## src/rtl/string_hw_pkg.sv

```systemverilog
// Shared types and constants for the string fetch master.
package string_hw_pkg;

  localparam int WORD_W    = 32;
  localparam int ADDR_STEP = 4;

  typedef enum logic [1:0] {
    IDLE,
    ISSUE,
    DRAIN,
    DONE
  } fsm_state_e;

  // A word terminates the string when any of its byte lanes is zero.
  function automatic logic has_zero_byte(input logic [WORD_W-1:0] w);
    return (w[7:0] == 8'h00) || (w[15:8] == 8'h00) ||
           (w[23:16] == 8'h00) || (w[31:24] == 8'h00);
  endfunction

endpackage

```

## src/rtl/string_fifo.sv

```systemverilog
// Synchronous FIFO with occupancy count; write data visible one cycle after push.
module string_fifo #(
  parameter int DEPTH = 16,
  parameter int W     = 32,
  localparam int PTR_W = $clog2(DEPTH)
) (
  input  logic           clk,
  input  logic           rst,
  input  logic           push_i,
  input  logic [W-1:0]   data_i,
  input  logic           pop_i,
  output logic [W-1:0]   data_o,
  output logic           valid_o,
  output logic [PTR_W:0] count_o
);

  logic [W-1:0]     mem_q [DEPTH];
  logic [PTR_W-1:0] wr_q, rd_q;
  logic [PTR_W:0]   cnt_q;
  logic             do_pop;

  assign do_pop  = pop_i && (cnt_q != '0);
  assign valid_o = (cnt_q != '0);
  assign data_o  = valid_o ? mem_q[rd_q] : '0;
  assign count_o = cnt_q;

  always_ff @(posedge clk) begin
    if (push_i) mem_q[wr_q] <= data_i;
  end

  always_ff @(posedge clk or posedge rst) begin
    if (rst) begin
      wr_q  <= '0;
      rd_q  <= '0;
      cnt_q <= '0;
    end else begin
      if (push_i) wr_q <= wr_q + PTR_W'(1);
      if (do_pop) rd_q <= rd_q + PTR_W'(1);
      if (push_i && !do_pop)      cnt_q <= cnt_q + (PTR_W+1)'(1);
      else if (!push_i && do_pop) cnt_q <= cnt_q - (PTR_W+1)'(1);
    end
  end

  // The master's credit scheme must never push into a full FIFO without a pop.
  assert property (@(posedge clk) disable iff (rst)
    !(push_i && (cnt_q == (PTR_W+1)'(DEPTH)) && !do_pop));

endmodule

```

## src/rtl/string_fetch_master.sv

```systemverilog
// Avalon-MM read master: fetches word_count words from base_addr into an output FIFO.
// Optional STRING_FETCH_NULL_STOP_EN stops the fetch at the first word holding a zero byte.
module string_fetch_master
  import string_hw_pkg::*;
#(
  parameter int ADDR_W     = 32,
  parameter int FIFO_DEPTH = 16,
  parameter int LEN_W      = 8
) (
  input  logic              clk,
  input  logic              reset,
  input  logic              start,
  input  logic [ADDR_W-1:0] base_addr,
  input  logic [LEN_W-1:0]  word_count,
  output logic              busy,
  output logic              done,
  output logic [ADDR_W-1:0] avm_address,
  output logic              avm_read,
  input  logic              avm_waitrequest,
  input  logic [WORD_W-1:0] avm_readdata,
  input  logic              avm_readdatavalid,
  output logic [WORD_W-1:0] out_data,
  output logic              out_valid,
  input  logic              out_ready,
  output logic              null_found
);

  localparam int CNT_W = $clog2(FIFO_DEPTH) + 1;

  fsm_state_e        state_q;
  logic [ADDR_W-1:0] addr_q;
  logic [LEN_W-1:0]  words_left_q, words_left_d;
  logic [CNT_W-1:0]  outst_q, outst_d;
  logic [CNT_W-1:0]  fifo_count;
  logic [CNT_W+1:0]  credit;
  logic              read_q, null_q, drop_q;
  logic              accept, rsp, push, pop, hit_null, stalled, can_issue;

  assign accept  = read_q && !avm_waitrequest;
  assign stalled = read_q && avm_waitrequest;
  assign rsp     = avm_readdatavalid && (state_q != IDLE) && (outst_q != '0);
  assign push    = rsp && !drop_q;
  assign pop     = out_valid && out_ready;

`ifdef STRING_FETCH_NULL_STOP_EN
  assign hit_null = rsp && !drop_q && has_zero_byte(avm_readdata);
`else
  assign hit_null = 1'b0;
`endif

  always_comb begin
    words_left_d = words_left_q;
    if (hit_null)                           words_left_d = '0;
    else if (accept && words_left_q != '0)  words_left_d = words_left_q - LEN_W'(1);
    outst_d = outst_q;
    if (accept && !rsp)      outst_d = outst_q + CNT_W'(1);
    else if (!accept && rsp) outst_d = outst_q - CNT_W'(1);
  end

  // Slots already committed next cycle: words held in the FIFO plus reads in flight.
  assign credit = (CNT_W+2)'(fifo_count) + (CNT_W+2)'(outst_q)
                + (CNT_W+2)'(accept) - (CNT_W+2)'(pop);
  assign can_issue = (words_left_d != '0) && (credit < (CNT_W+2)'(FIFO_DEPTH));

  always_ff @(posedge clk or posedge reset) begin
    if (reset) begin
      state_q      <= IDLE;
      addr_q       <= '0;
      words_left_q <= '0;
      outst_q      <= '0;
      read_q       <= 1'b0;
      null_q       <= 1'b0;
      drop_q       <= 1'b0;
    end else begin
      words_left_q <= words_left_d;
      outst_q      <= outst_d;
      if (accept) addr_q <= addr_q + ADDR_W'(ADDR_STEP);
      if (hit_null) begin
        null_q <= 1'b1;
        drop_q <= 1'b1;
      end
      case (state_q)
        IDLE: begin
          read_q <= 1'b0;
          if (start) begin
            addr_q       <= base_addr;
            words_left_q <= word_count;
            null_q       <= 1'b0;
            drop_q       <= 1'b0;
            read_q       <= (word_count != '0);
            state_q      <= (word_count != '0) ? ISSUE : DONE;
          end
        end
        ISSUE: begin
          // A stalled request is held even if the fetch was cut short meanwhile.
          if (stalled) begin
            read_q <= 1'b1;
          end else begin
            read_q <= can_issue;
            if (words_left_d == '0) state_q <= DRAIN;
          end
        end
        DRAIN: begin
          read_q <= 1'b0;
          if (outst_q == '0 && !avm_readdatavalid) state_q <= DONE;
        end
        default: begin
          read_q  <= 1'b0;
          state_q <= IDLE;
        end
      endcase
    end
  end

  string_fifo #(
    .DEPTH (FIFO_DEPTH),
    .W     (WORD_W)
  ) u_fifo (
    .clk     (clk),
    .rst     (reset),
    .push_i  (push),
    .data_i  (avm_readdata),
    .pop_i   (pop),
    .data_o  (out_data),
    .valid_o (out_valid),
    .count_o (fifo_count)
  );

  assign busy        = (state_q != IDLE);
  assign done        = (state_q == DONE);
  assign avm_read    = read_q;
  assign avm_address = addr_q;
  assign null_found  = null_q;

endmodule

```

## config.mk

```make
export PLATFORM = asap7
export DESIGN_NAME = string_fetch_master
export DESIGN_NICKNAME = d
export VERILOG_FILES = /design/src/rtl/string_hw_pkg.sv /design/src/rtl/string_fifo.sv /design/src/rtl/string_fetch_master.sv
export SDC_FILE = /design/constraint.sdc
export NUM_CORES = 1
export LEC_CHECK = 0
export ABC_AREA = 0
export BUFFER_PORTS_ARGS = -buffer_cell BUFx2_ASAP7_75t_R
export CORE_ASPECT_RATIO = 1.5
export CORE_MARGIN = 2
export CORE_UTILIZATION = 65
export CORNER = BC
export CTS_BUF_LIST = BUFx2_ASAP7_75t_R
export DETAILED_ROUTE_END_ITERATION = 8
export GPL_TIMING_DRIVEN = 0
export PLACE_DENSITY_LB_ADDON = 0.2
export SLEW_MARGIN = 25
export SYNTH_ARGS = -nofsm -noshare
export SYNTH_HDL_FRONTEND = slang
export SYNTH_SLANG_ARGS = --single-unit
```

## constraint.sdc

```tcl
# times in ps, capacitances in fF
create_clock -name clk -period 530 [get_ports clk]
set_input_delay 0 -clock clk [delete_from_list [all_inputs] [get_ports clk]]
set_output_delay 0 -clock clk [all_outputs]
set_load 2 [all_outputs]
```

==> impl_metrics.env, run 1 <==
export IMPL_hpwlAfterDp_um=8000
export IMPL_cap_violations=0
export IMPL_wl_m2_um=3280
export IMPL_track_usage_pct=17.1
export IMPL_required_ps=530
export IMPL_cp_start_kind="flop"
export IMPL_initial_core_util_pct=65.8
export IMPL_core_um2=612
export IMPL_placementRows=112
export IMPL_ys_async_sr_fraction_pct=10.6
export IMPL_synth_cell_types=41
export IMPL_drt_initial_drc_count=867
export IMPL_layout_setup_ws_ps=165
export IMPL_p_leak_uw=0.280
export IMPL_post_route_min_period_ps=365
export IMPL_nFillCells=2746
export IMPL_clk_pin_slew_ps=23
export IMPL_cts_tree="done"
export IMPL_synth_fa_ha_area_share_pct=0.185
export IMPL_slew_violations=0
export IMPL_m3_wirelength_um=6570
export IMPL_grt_pass1_vias=31769
export IMPL_worstSetupEndpointType="output port"
export IMPL_vias=34727
export IMPL_slew_headroom_pct=77.5
export IMPL_synth_xor_area_share_pct=1.51
export IMPL_place_congestion=0.643
export IMPL_wire_per_inst_um=2.82
export IMPL_status="finished clean"
export IMPL_synth_avg_cell_area_um2=0.124
export IMPL_yosys_warnings=1
export IMPL_ctsLongestPathBuffers=3
export IMPL_dieHeight_um=34.5
export IMPL_crit_buf_inv=4
export IMPL_cp_cell_sequence="BUFx2, BUFx2, BUFx2, NAND2x1, OA211x2, OR3x1, AND3x1, OA21x2, BUFx2"
export IMPL_dr_pass1_iters=4
export IMPL_r2r_slack_ps=184
export IMPL_grt_pass1_wl_um=17900
export IMPL_place_ws_ps=221
export IMPL_htreeDepth=3
export IMPL_die_x_um=24.3
export IMPL_setup_violations=0
export IMPL_crit_type="flop to output port"
export IMPL_dieArea_um2=839
export IMPL_final_util_pct=77.5
export IMPL_cts_root_buf="BUFx2"
export IMPL_setup_tns_ps=0
export IMPL_ctsHoldBuffers=553
export IMPL_power_density_nw_per_um2=20800
export IMPL_synth_area_um2=403
export IMPL_routed_via_density=7.91
export IMPL_fin_skew_ps=10.7
export IMPL_wl_m4_um=1600
export IMPL_io_pins=147
export IMPL_synth_compound_area_share_pct=22.6
export IMPL_synth_comb_area_leader="simple AND/OR/NAND/NOR gates"
export IMPL_ctsResizeCount=0
export IMPL_cts_post_setup_buffers_inserted=0
export IMPL_port_buffers=144
export IMPL_drt_wl_total_um=12400
export IMPL_antenna_cells=0
export IMPL_yosys_area_share_simple_pct=24.2
export IMPL_synth_ff_type="DFFHQNx1"
export IMPL_cts_sink_count=573
export IMPL_crit_path_max_incr_delay_ps=41
export IMPL_netlist_instances=3245
export IMPL_numCtsBuffers=93
export IMPL_tightest_slew_ps=72.1
export IMPL_synthToLayoutAreaGrowth_pct=17.9
export IMPL_cp_common_cell="BUFx2"
export IMPL_hold_path_class="primary input to flop"
export IMPL_place_inst=3675
export IMPL_stdcell_count=4389
export IMPL_critPathArrivalTime_ps=365
export IMPL_grt_max_degree=27
export IMPL_rsz0062_at_grt="false"
export IMPL_yosysSeqAreaShare_pct=42.8
export IMPL_cp_slowest_cell="DFFASRHQNx1"
export IMPL_ir_drop_v=0.00864
export IMPL_antenna_left=0
export IMPL_timing_final_hold_violations=0
export IMPL_worstPathMaxFanout=10
export IMPL_ys_ff_latch=573
export IMPL_final_net_count=4182
export IMPL_route_detailed_drc=0
export IMPL_fmax_mhz=2740
export IMPL_crit_family="buffers and inverters"
export IMPL_clock_latency_ps=91
export IMPL_gr_total_overflow=0
export IMPL_period_share_pct=68.8
export IMPL_drive_above_1_share_pct=37.7
flip-flops by register name, summed over array words and instances, names as in the netlist:
signal	count
u_fifo.rd_q	4
outst_q	5
avm_read	1
u_fifo.mem_q	512
u_fifo.wr_q	4
u_fifo.count_o	5
words_left_q	8
avm_address	32
state_q	2
layer usage:
metal / GRT usage, % / vias to the layer above / share of wire (%)
M7: 0.178 / - / 0.097
M5: 8.24 / 16 / 7.4
M6: 0.0367 / 2 / 0.14
M1: - / 12373 / -
M3: 39.1 / 3480 / 53
M2: 30.5 / 18254 / 26
M4: 4.80 / 602 / 13
where the power goes:
part           switching [µW]  internal [µW]  total [µW]
registers                 686           3140        3820
clock network             617            351         968
logic                    2410           2650        5060
metrics by stage:
stage,total power [µW],cell area [µm²],hold WS [ps]
final,9860,475,4.18
after global routing,10100,475,0.0565
after floorplan,7770,405,2.92
after CTS,9670,475,0.0386
after global placement,8520,422,14.9
after detailed placement,8600,423,12.6
cell usage after synthesis, drive strengths merged, types with 30 or more instances:
cell type / count / area share (%)
AND2: 30 / 0.65
DFFHQN: 512 / 37
INV: 323 / 3.5
AO21: 554 / 12
OR3: 148 / 3.2
XNOR2: 33 / 1.3
BUF: 282 / 5.2
AND3: 98 / 2.1
OA211: 260 / 7.5
OA21: 81 / 2.1
NOR2: 491 / 11
NAND2: 279 / 6.1
DFFASRHQN: 61 / 5.7
cell families (layout without fill, tap and decap cells):
family / after synthesis / in the layout
DFF: 573 / 573
xor gates and xnor gates: 38 / 38
and+or+nand+nor: 1098 / 1098
AOI/OAI and AO/OA: 925 / 925
adders and majority gates: 4 / 4
buffers and inverters: 605 / 1465
other: 2 / 62
cell usage in the layout, fill, tap and decap left out, drive strengths merged, types with 3 or more instances in the layout:
master and count:
BUF 1121, AO21 554, DFFHQN 512, NOR2 491, INV 344, NAND2 279
OA211 260, OR3 148, AND3 98, OA21 81, DFFASRHQN 61, TIEHI 61
XNOR2 33, AND2 30, OR4 15, OAI21 14, AND4 11, OR2 10
AND5 6, XOR2 5, NAND3 5, AO32 5, OR5 4, AOI21 3
FA 3
final cells by class:
cell class / instances / area, µm² / area share, %
Buffer: 282 / 20.8 / 4.38
Clock buffer: 138 / 10.1 / 2.12
Clock inverter: 21 / 1.22 / 0.258
Inverter: 323 / 14.1 / 2.98
Multi-Input combinational cell: 2065 / 195 / 41.1
Sequential cell: 573 / 172 / 36.3
Tap cell: 224 / 6.53 / 1.38
Tie cell: 62 / 2.71 / 0.571
Timing Repair Buffer: 701 / 51.5 / 10.9
final timing paths:
kind,startpoint,endpoint,cells after the start
max in group asynchronous,reset,avm_address[22]$_DFF_PP0_,12
worst min-delay path,base_addr[4],avm_address[4]$_DFF_PP0_,9
worst max register to register,avm_read$_DFF_PP0_,avm_address[27]$_DFF_PP0_,12
min in group asynchronous,reset,outst_q[2]$_DFFE_PP0P_,10
worst min register to register,u_fifo.mem_q[2][24]$_DFFE_PP_,u_fifo.mem_q[2][24]$_DFFE_PP_,2
worst max-delay path,u_fifo.rd_q[1]$_DFFE_PP0P_,out_data[20],9
tightest hold or removal path, cell delays in order:
cell and delay, ps:
BUFx2 11, BUFx2 12, BUFx2 12, BUFx2 12, BUFx2 12, BUFx2 12
BUFx2 12, AO21x1 14, BUFx2 13
No activity file was read; power rests on OpenSTA's default activity.
==> inputs of run 2 (changes only) <==
--- a/config.mk
+++ b/config.mk
@@ -9,7 +9,7 @@
 export BUFFER_PORTS_ARGS = -buffer_cell BUFx2_ASAP7_75t_R
 export CORE_ASPECT_RATIO = 1.5
 export CORE_MARGIN = 2
-export CORE_UTILIZATION = 65
+export CORE_UTILIZATION = 57
 export CORNER = BC
 export CTS_BUF_LIST = BUFx2_ASAP7_75t_R
 export DETAILED_ROUTE_END_ITERATION = 8
==> constraint.sdc (replaced) <==
# times in ps, capacitances in fF
create_clock -name clk -period 308 [get_ports clk]
set_input_delay 0 -clock clk [delete_from_list [all_inputs] [get_ports clk]]
set_output_delay 0 -clock clk [all_outputs]
set_load 2 [all_outputs]
==> impl_metrics.env, run 2 (synthesized netlist as in run 1, its figures left out) <==
export IMPL_slew_violations=0
export IMPL_fin_skew_ps=10.5
export IMPL_stdcell_area_um2=477
export IMPL_required_ps=308
export IMPL_ctsLongestPathBuffers=3
export IMPL_power_frac_comb_pct=51.6
export IMPL_cap_violations=0
export IMPL_worstPathMaxFanout=10
export IMPL_initial_core_util_pct=58.0
export IMPL_drive_above_1_share_pct=37.4
export IMPL_ir_drop_v=0.0186
export IMPL_core_um2=694
export IMPL_mostFrequentLayoutCells="BUFx2 (1021), AO21x1 (554), DFFHQNx1 (512), NOR2x1 (491), INVx1 (323)"
export IMPL_crit_path_max_incr_delay_ps=51
export IMPL_final_common_cell="BUFx2"
export IMPL_cts_root_buf="BUFx2"
export IMPL_wire_per_inst_um=2.74
export IMPL_violations="negative setup slack"
export IMPL_grt_max_degree=28
export IMPL_p_sw_share_pct=37.0
export IMPL_place_inst=3689
export IMPL_gr_total_overflow=0
export IMPL_dieArea_um2=939
export IMPL_final_net_count=4157
export IMPL_hold_path_class="primary input to flop"
export IMPL_status="finished with violations"
export IMPL_crit_type="flop to output port"
export IMPL_cp_start_kind="flop"
export IMPL_cts_tree="done"
export IMPL_power_density_nw_per_um2=35600
export IMPL_crit_family="buffers and inverters"
export IMPL_largest_reg_flops=512
export IMPL_dr_pass1_iters=6
export IMPL_port_buffers=144
export IMPL_clk_pin_slew_ps=20
export IMPL_post_route_min_period_ps=319
export IMPL_critPathArrivalTime_ps=319
export IMPL_placementRows=119
export IMPL_seq_power_share_pct=38.6
export IMPL_netSwitchingPower_uw=6280
export IMPL_drt_initial_drc_count=716
export IMPL_routed_via_density=7.76
export IMPL_rsz0062_at_grt="true"
export IMPL_drt_wl_total_um=12000
export IMPL_crit_buf_inv=4
export IMPL_numCtsBuffers=93
export IMPL_io_pins=147
export IMPL_die_x_um=25.7
export IMPL_stdcell_count=4379
export IMPL_timing_final_hold_violations=0
export IMPL_grt_pass1_wl_um=17300
export IMPL_cp_cell_sequence="INVx1, BUFx4f, BUFx4f, OA211x2, OR3x1, AND3x1, OA21x2, BUFx2"
export IMPL_cp_common_cell="BUFx4f"
export IMPL_cp_slowest_cell="DFFASRHQNx1"
export IMPL_dieHeight_um=36.6
export IMPL_largest_register="u_fifo.mem_q"
export IMPL_htreeDepth=3
export IMPL_worstSetupEndpointType="output port"
export IMPL_clock_latency_ps=92
export IMPL_vias=33965
export IMPL_placed_area_um2=423
export IMPL_setup_violations=32
export IMPL_antenna_cells=0
export IMPL_hpwlAfterDp_um=8100
export IMPL_grt_pass1_vias=30493
export IMPL_place_congestion=0.663
export IMPL_track_usage_pct=14.6
export IMPL_fmax_mhz=3130
export IMPL_cts_sink_count=573
export IMPL_clkPwrFrac_pct=9.8
export IMPL_period_share_pct=104
export IMPL_synthToLayoutAreaGrowth_pct=18.4
export IMPL_slew_headroom_pct=79.9
export IMPL_tightest_slew_ps=64.5
export IMPL_p_leak_uw=0.283
export IMPL_route_detailed_drc=0
export IMPL_layout_setup_ws_ps=-11.0
export IMPL_p_int_uw=10700
export IMPL_antenna_left=0
==> run 2: cell types whose count changed in the layout (fill, tap and decap cells not counted), sizes merged <==
cell | before | now
INV | 344 | 343
BUF | 1121 | 1098
==> run 2: path summary, 6_finish.rpt <==
path	from	endpoint	slack, ps	cells after the start
min in group asynchronous	reset	avm_read$_DFF_PP0_	14	10
setup / recovery	u_fifo.rd_q[0]$_DFFE_PP0P_	out_data[26]	-11	8
hold reg to reg	u_fifo.mem_q[2][24]$_DFFE_PP_	u_fifo.mem_q[2][24]$_DFFE_PP_	48	2
max in group asynchronous	reset	avm_address[23]$_DFF_PP0_	214	12
hold / removal	avm_readdata[22]	u_fifo.mem_q[13][22]$_DFFE_PP_	6	8
setup reg to reg	outst_q[2]$_DFFE_PP0P_	u_fifo.mem_q[10][21]$_DFFE_PP_	7	10
==> run 2: final cells by class <==
cell class | count | area, µm²
buffer | 282 | 23.6
sequential | 573 | 172
multi-input combinational | 2065 | 195
tap | 238 | 6.94
clock buffer | 140 | 10.2
tie | 62 | 2.71
clock inverter | 20 | 1.18
timing repair buffer | 676 | 50.2
fill | 3319 | 217
inverter | 323 | 14.1
==> run 2: per-layer routing <==
metal | wire length, µm | global-route usage [%]
M2 | 3500 | 27.5
M3 | 6440 | 33.7
M4 | 1370 | 3.63
M5 | 633 | 5.19
M6 | 5 | 0
M7 | 36 | 0.381
==> run 2: repair_timing <==
action	4_1_cts	5_1_grt
hold buffers	517	9
endpoints found under the setup margin	43	104
pin swaps	3	5
endpoints found under the hold margin	634	29
setup buffers	1	3
cloned	0	0
gates resized for setup	103	18
==> run 2: power groups by stage <==
stage / Combinational, µW / Sequential (µW) / Clock (µW)
2_1_floorplan: 6830 / 6540 / 0
3_3_place_gp: 8070 / 6630 / 0
3_5_place_dp: 8170 / 6650 / 0
4_1_cts: 8580 / 6540 / 1640
5_1_grt: 9020 / 6620 / 1730
6_report: 8760 / 6550 / 1660
==> run 2: worst min-delay path, delay by kind of cell <==
kind	cells	cell delay, ps
compound gates	1	17
buf+inv	7	93
==> run 2: stage by stage <==
step / TNS (ps) / power (µW) / utilization (%) / setup slack [ps] / hold WS, ps
6_report: -277 / 17000 / 68.7 / -11.0 / 5.69
3_3_place_gp: -1.01 / 14700 / 60.9 / -1.01 / 14.8
5_1_grt: -622 / 17400 / 68.7 / -23.3 / 0.164
4_1_cts: -236 / 16800 / 68.5 / -9.73 / 0.148
2_1_floorplan: 0 / 13400 / - / 23.0 / 2.92
3_5_place_dp: -4.71 / 14800 / 61.0 / -4.54 / 9.01
==> inputs of run 3 (changes only) <==
==> constraint.sdc (replaced) <==
# times in ps, capacitances in fF
create_clock -name clk -period 308 [get_ports clk]
set_input_delay 77 -clock clk [delete_from_list [all_inputs] [get_ports clk]]
set_output_delay 77 -clock clk [all_outputs]
set_load 2 [all_outputs]
==> impl_metrics.env, run 3 (synthesized netlist as in run 1, its figures left out) <==
export IMPL_p_sw_share_pct=36.8
export IMPL_hold_path_class="primary input to flop"
export IMPL_core_um2=694
export IMPL_htreeDepth=3
export IMPL_timing_final_hold_violations=0
export IMPL_grt_max_degree=28
export IMPL_io_pins=147
export IMPL_drt_wl_total_um=10700
export IMPL_tightest_slew_ps=64.6
export IMPL_ir_drop_v=0.0173
export IMPL_initial_core_util_pct=58.0
export IMPL_route_detailed_drc=0
export IMPL_status="finished with violations"
export IMPL_p_leak_uw=0.262
export IMPL_p_int_uw=10600
export IMPL_post_route_min_period_ps=395
export IMPL_cts_root_buf="BUFx2"
export IMPL_power_density_nw_per_um2=37800
export IMPL_dieArea_um2=939
export IMPL_grt_pass1_vias=27532
export IMPL_seq_power_share_pct=39.1
export IMPL_cts_tree="done"
export IMPL_clock_latency_ps=90
export IMPL_cap_violations=0
export IMPL_placementRows=119
export IMPL_drive_above_1_share_pct=29.1
export IMPL_multiInputGateArea_um2=195
export IMPL_grt_pass1_wl_um=15500
export IMPL_antenna_left=0
export IMPL_dr_pass1_iters=5
export IMPL_synthToLayoutAreaGrowth_pct=9.82
export IMPL_stdcell_count=3893
export IMPL_numCtsBuffers=93
export IMPL_setup_tns_ps=-2645
export IMPL_place_inst=3689
export IMPL_seq_area_um2=172
export IMPL_cp_start_kind="flop"
export IMPL_slew_headroom_pct=79.8
export IMPL_worstPathMaxFanout=10
export IMPL_final_util_pct=63.7
export IMPL_drt_initial_drc_count=630
export IMPL_required_ps=231
export IMPL_setup_violations=32
export IMPL_wire_per_inst_um=2.74
export IMPL_holdWs_ps=8.42
export IMPL_rsz0062_at_grt="true"
export IMPL_port_buffers=144
export IMPL_mostFrequentLayoutCells="AO21x1 (554), BUFx2 (531), DFFHQNx1 (512), NOR2x1 (491), INVx1 (322)"
export IMPL_nFillCells=3624
export IMPL_slew_violations=0
export IMPL_dieHeight_um=36.6
export IMPL_place_ws_ps=-30.6
export IMPL_period_share_pct=128
export IMPL_final_common_cell="AO21x1"
export IMPL_largest_register="u_fifo.mem_q"
export IMPL_ctsLongestPathBuffers=3
export IMPL_violations="negative setup slack"
export IMPL_vias=30314
export IMPL_routed_via_density=7.79
export IMPL_crit_type="flop to output port"
export IMPL_largest_reg_flops=512
export IMPL_place_congestion=0.663
export IMPL_track_usage_pct=13.0
export IMPL_fin_skew_ps=8.66
export IMPL_die_x_um=25.7
export IMPL_gr_total_overflow=0
export IMPL_final_net_count=3671
export IMPL_netSwitchingPower_uw=6150
export IMPL_cts_sink_count=573
export IMPL_power_frac_comb_pct=51.0
export IMPL_worstSetupEndpointType="output port"
export IMPL_hpwlAfterDp_um=8100
export IMPL_layout_setup_ws_ps=-86.5
export IMPL_fmax_mhz=2530
export IMPL_antenna_cells=0
export IMPL_clk_pin_slew_ps=20
export IMPL_critPathArrivalTime_ps=318
export IMPL_clkPwrFrac_pct=9.8
==> run 3: area by class of cell <==
type                            count  share of cell area (%)
Tie cell                           62                   0.613
Buffer                            282                    5.47
Clock inverter                     20                   0.267
Tap cell                          238                    1.57
Sequential cell                   573                    39.0
Inverter                          323                    3.21
Clock buffer                      140                    2.31
Timing Repair Buffer              190                    3.37
Multi-Input combinational cell   2065                    44.2
==> run 3: path summary, 6_finish.rpt <==
| check | start | end | slack (ps) | cells after the start |
|---|---|---|---|---|
| hold reg to reg | u_fifo.mem_q[2][24]$_DFFE_PP_ | u_fifo.mem_q[2][24]$_DFFE_PP_ | 48 | 2 |
| setup reg to reg | avm_read$_DFF_PP0_ | avm_address[29]$_DFF_PP0_ | 9 | 9 |
| min in group asynchronous | reset | avm_read$_DFF_PP0_ | 18 | 4 |
| max in group asynchronous | reset | avm_address[22]$_DFF_PP0_ | 208 | 6 |
| hold / removal | avm_readdata[24] | u_fifo.mem_q[15][24]$_DFFE_PP_ | 8 | 2 |
| setup / recovery | u_fifo.rd_q[1]$_DFFE_PP0P_ | out_data[24] | -87 | 9 |
==> run 3: timing repair <==
| item | 4_1_cts | 5_1_grt |
|---|---|---|
| gates resized for setup | 134 | 13 |
| endpoints found under the setup margin | 44 | 103 |
| pin swaps | 6 | 4 |
| gates cloned | 1 | 0 |
| hold buffers | 19 | 17 |
| setup buffers | 6 | 1 |
| endpoints found under the hold margin | 29 | 35 |
==> run 3: through the flow <==
stage,power (µW),cell area (µm²)
global placement,14700,423
finish,16700,442
detailed placement,14800,423
floorplan,13400,405
CTS,16600,440
global route,17200,442
==> run 3: worst max-delay path: stages (launching register included) <==
cell and delay, ps:
DFFASRHQNx1 45, BUFx6f 20, BUFx6f 19, BUFx4f 25, NAND2x1 9, OA211x2 26
OR3x1 25, AND3x1 14, OA21x2 19, BUFx2 17
==> run 3: power groups by stage <==
| stage | clock network (µW) | logic, µW | registers, µW |
|---|---|---|---|
| 5_1_grt | 1730 | 8820 | 6620 |
| 3_5_place_dp | 0 | 8170 | 6650 |
| 2_1_floorplan | 0 | 6830 | 6540 |
| 3_3_place_gp | 0 | 8070 | 6630 |
| 6_report | 1650 | 8540 | 6550 |
| 4_1_cts | 1640 | 8450 | 6540 |
==> run 3: metal layers <==
metal  share of wire [%]  global-route usage, %  routed length (µm)  vias up
M7                  0.34                  0.381                  36        -
M3                    54                   29.9                5730     2100
M5                   4.9                   4.49                 526       10
M6                 0.038                      0                   4        6
M1                     -                      -                   -    11352
M2                    31                   24.4                3280    16563
M4                    10                   3.60                1080      283
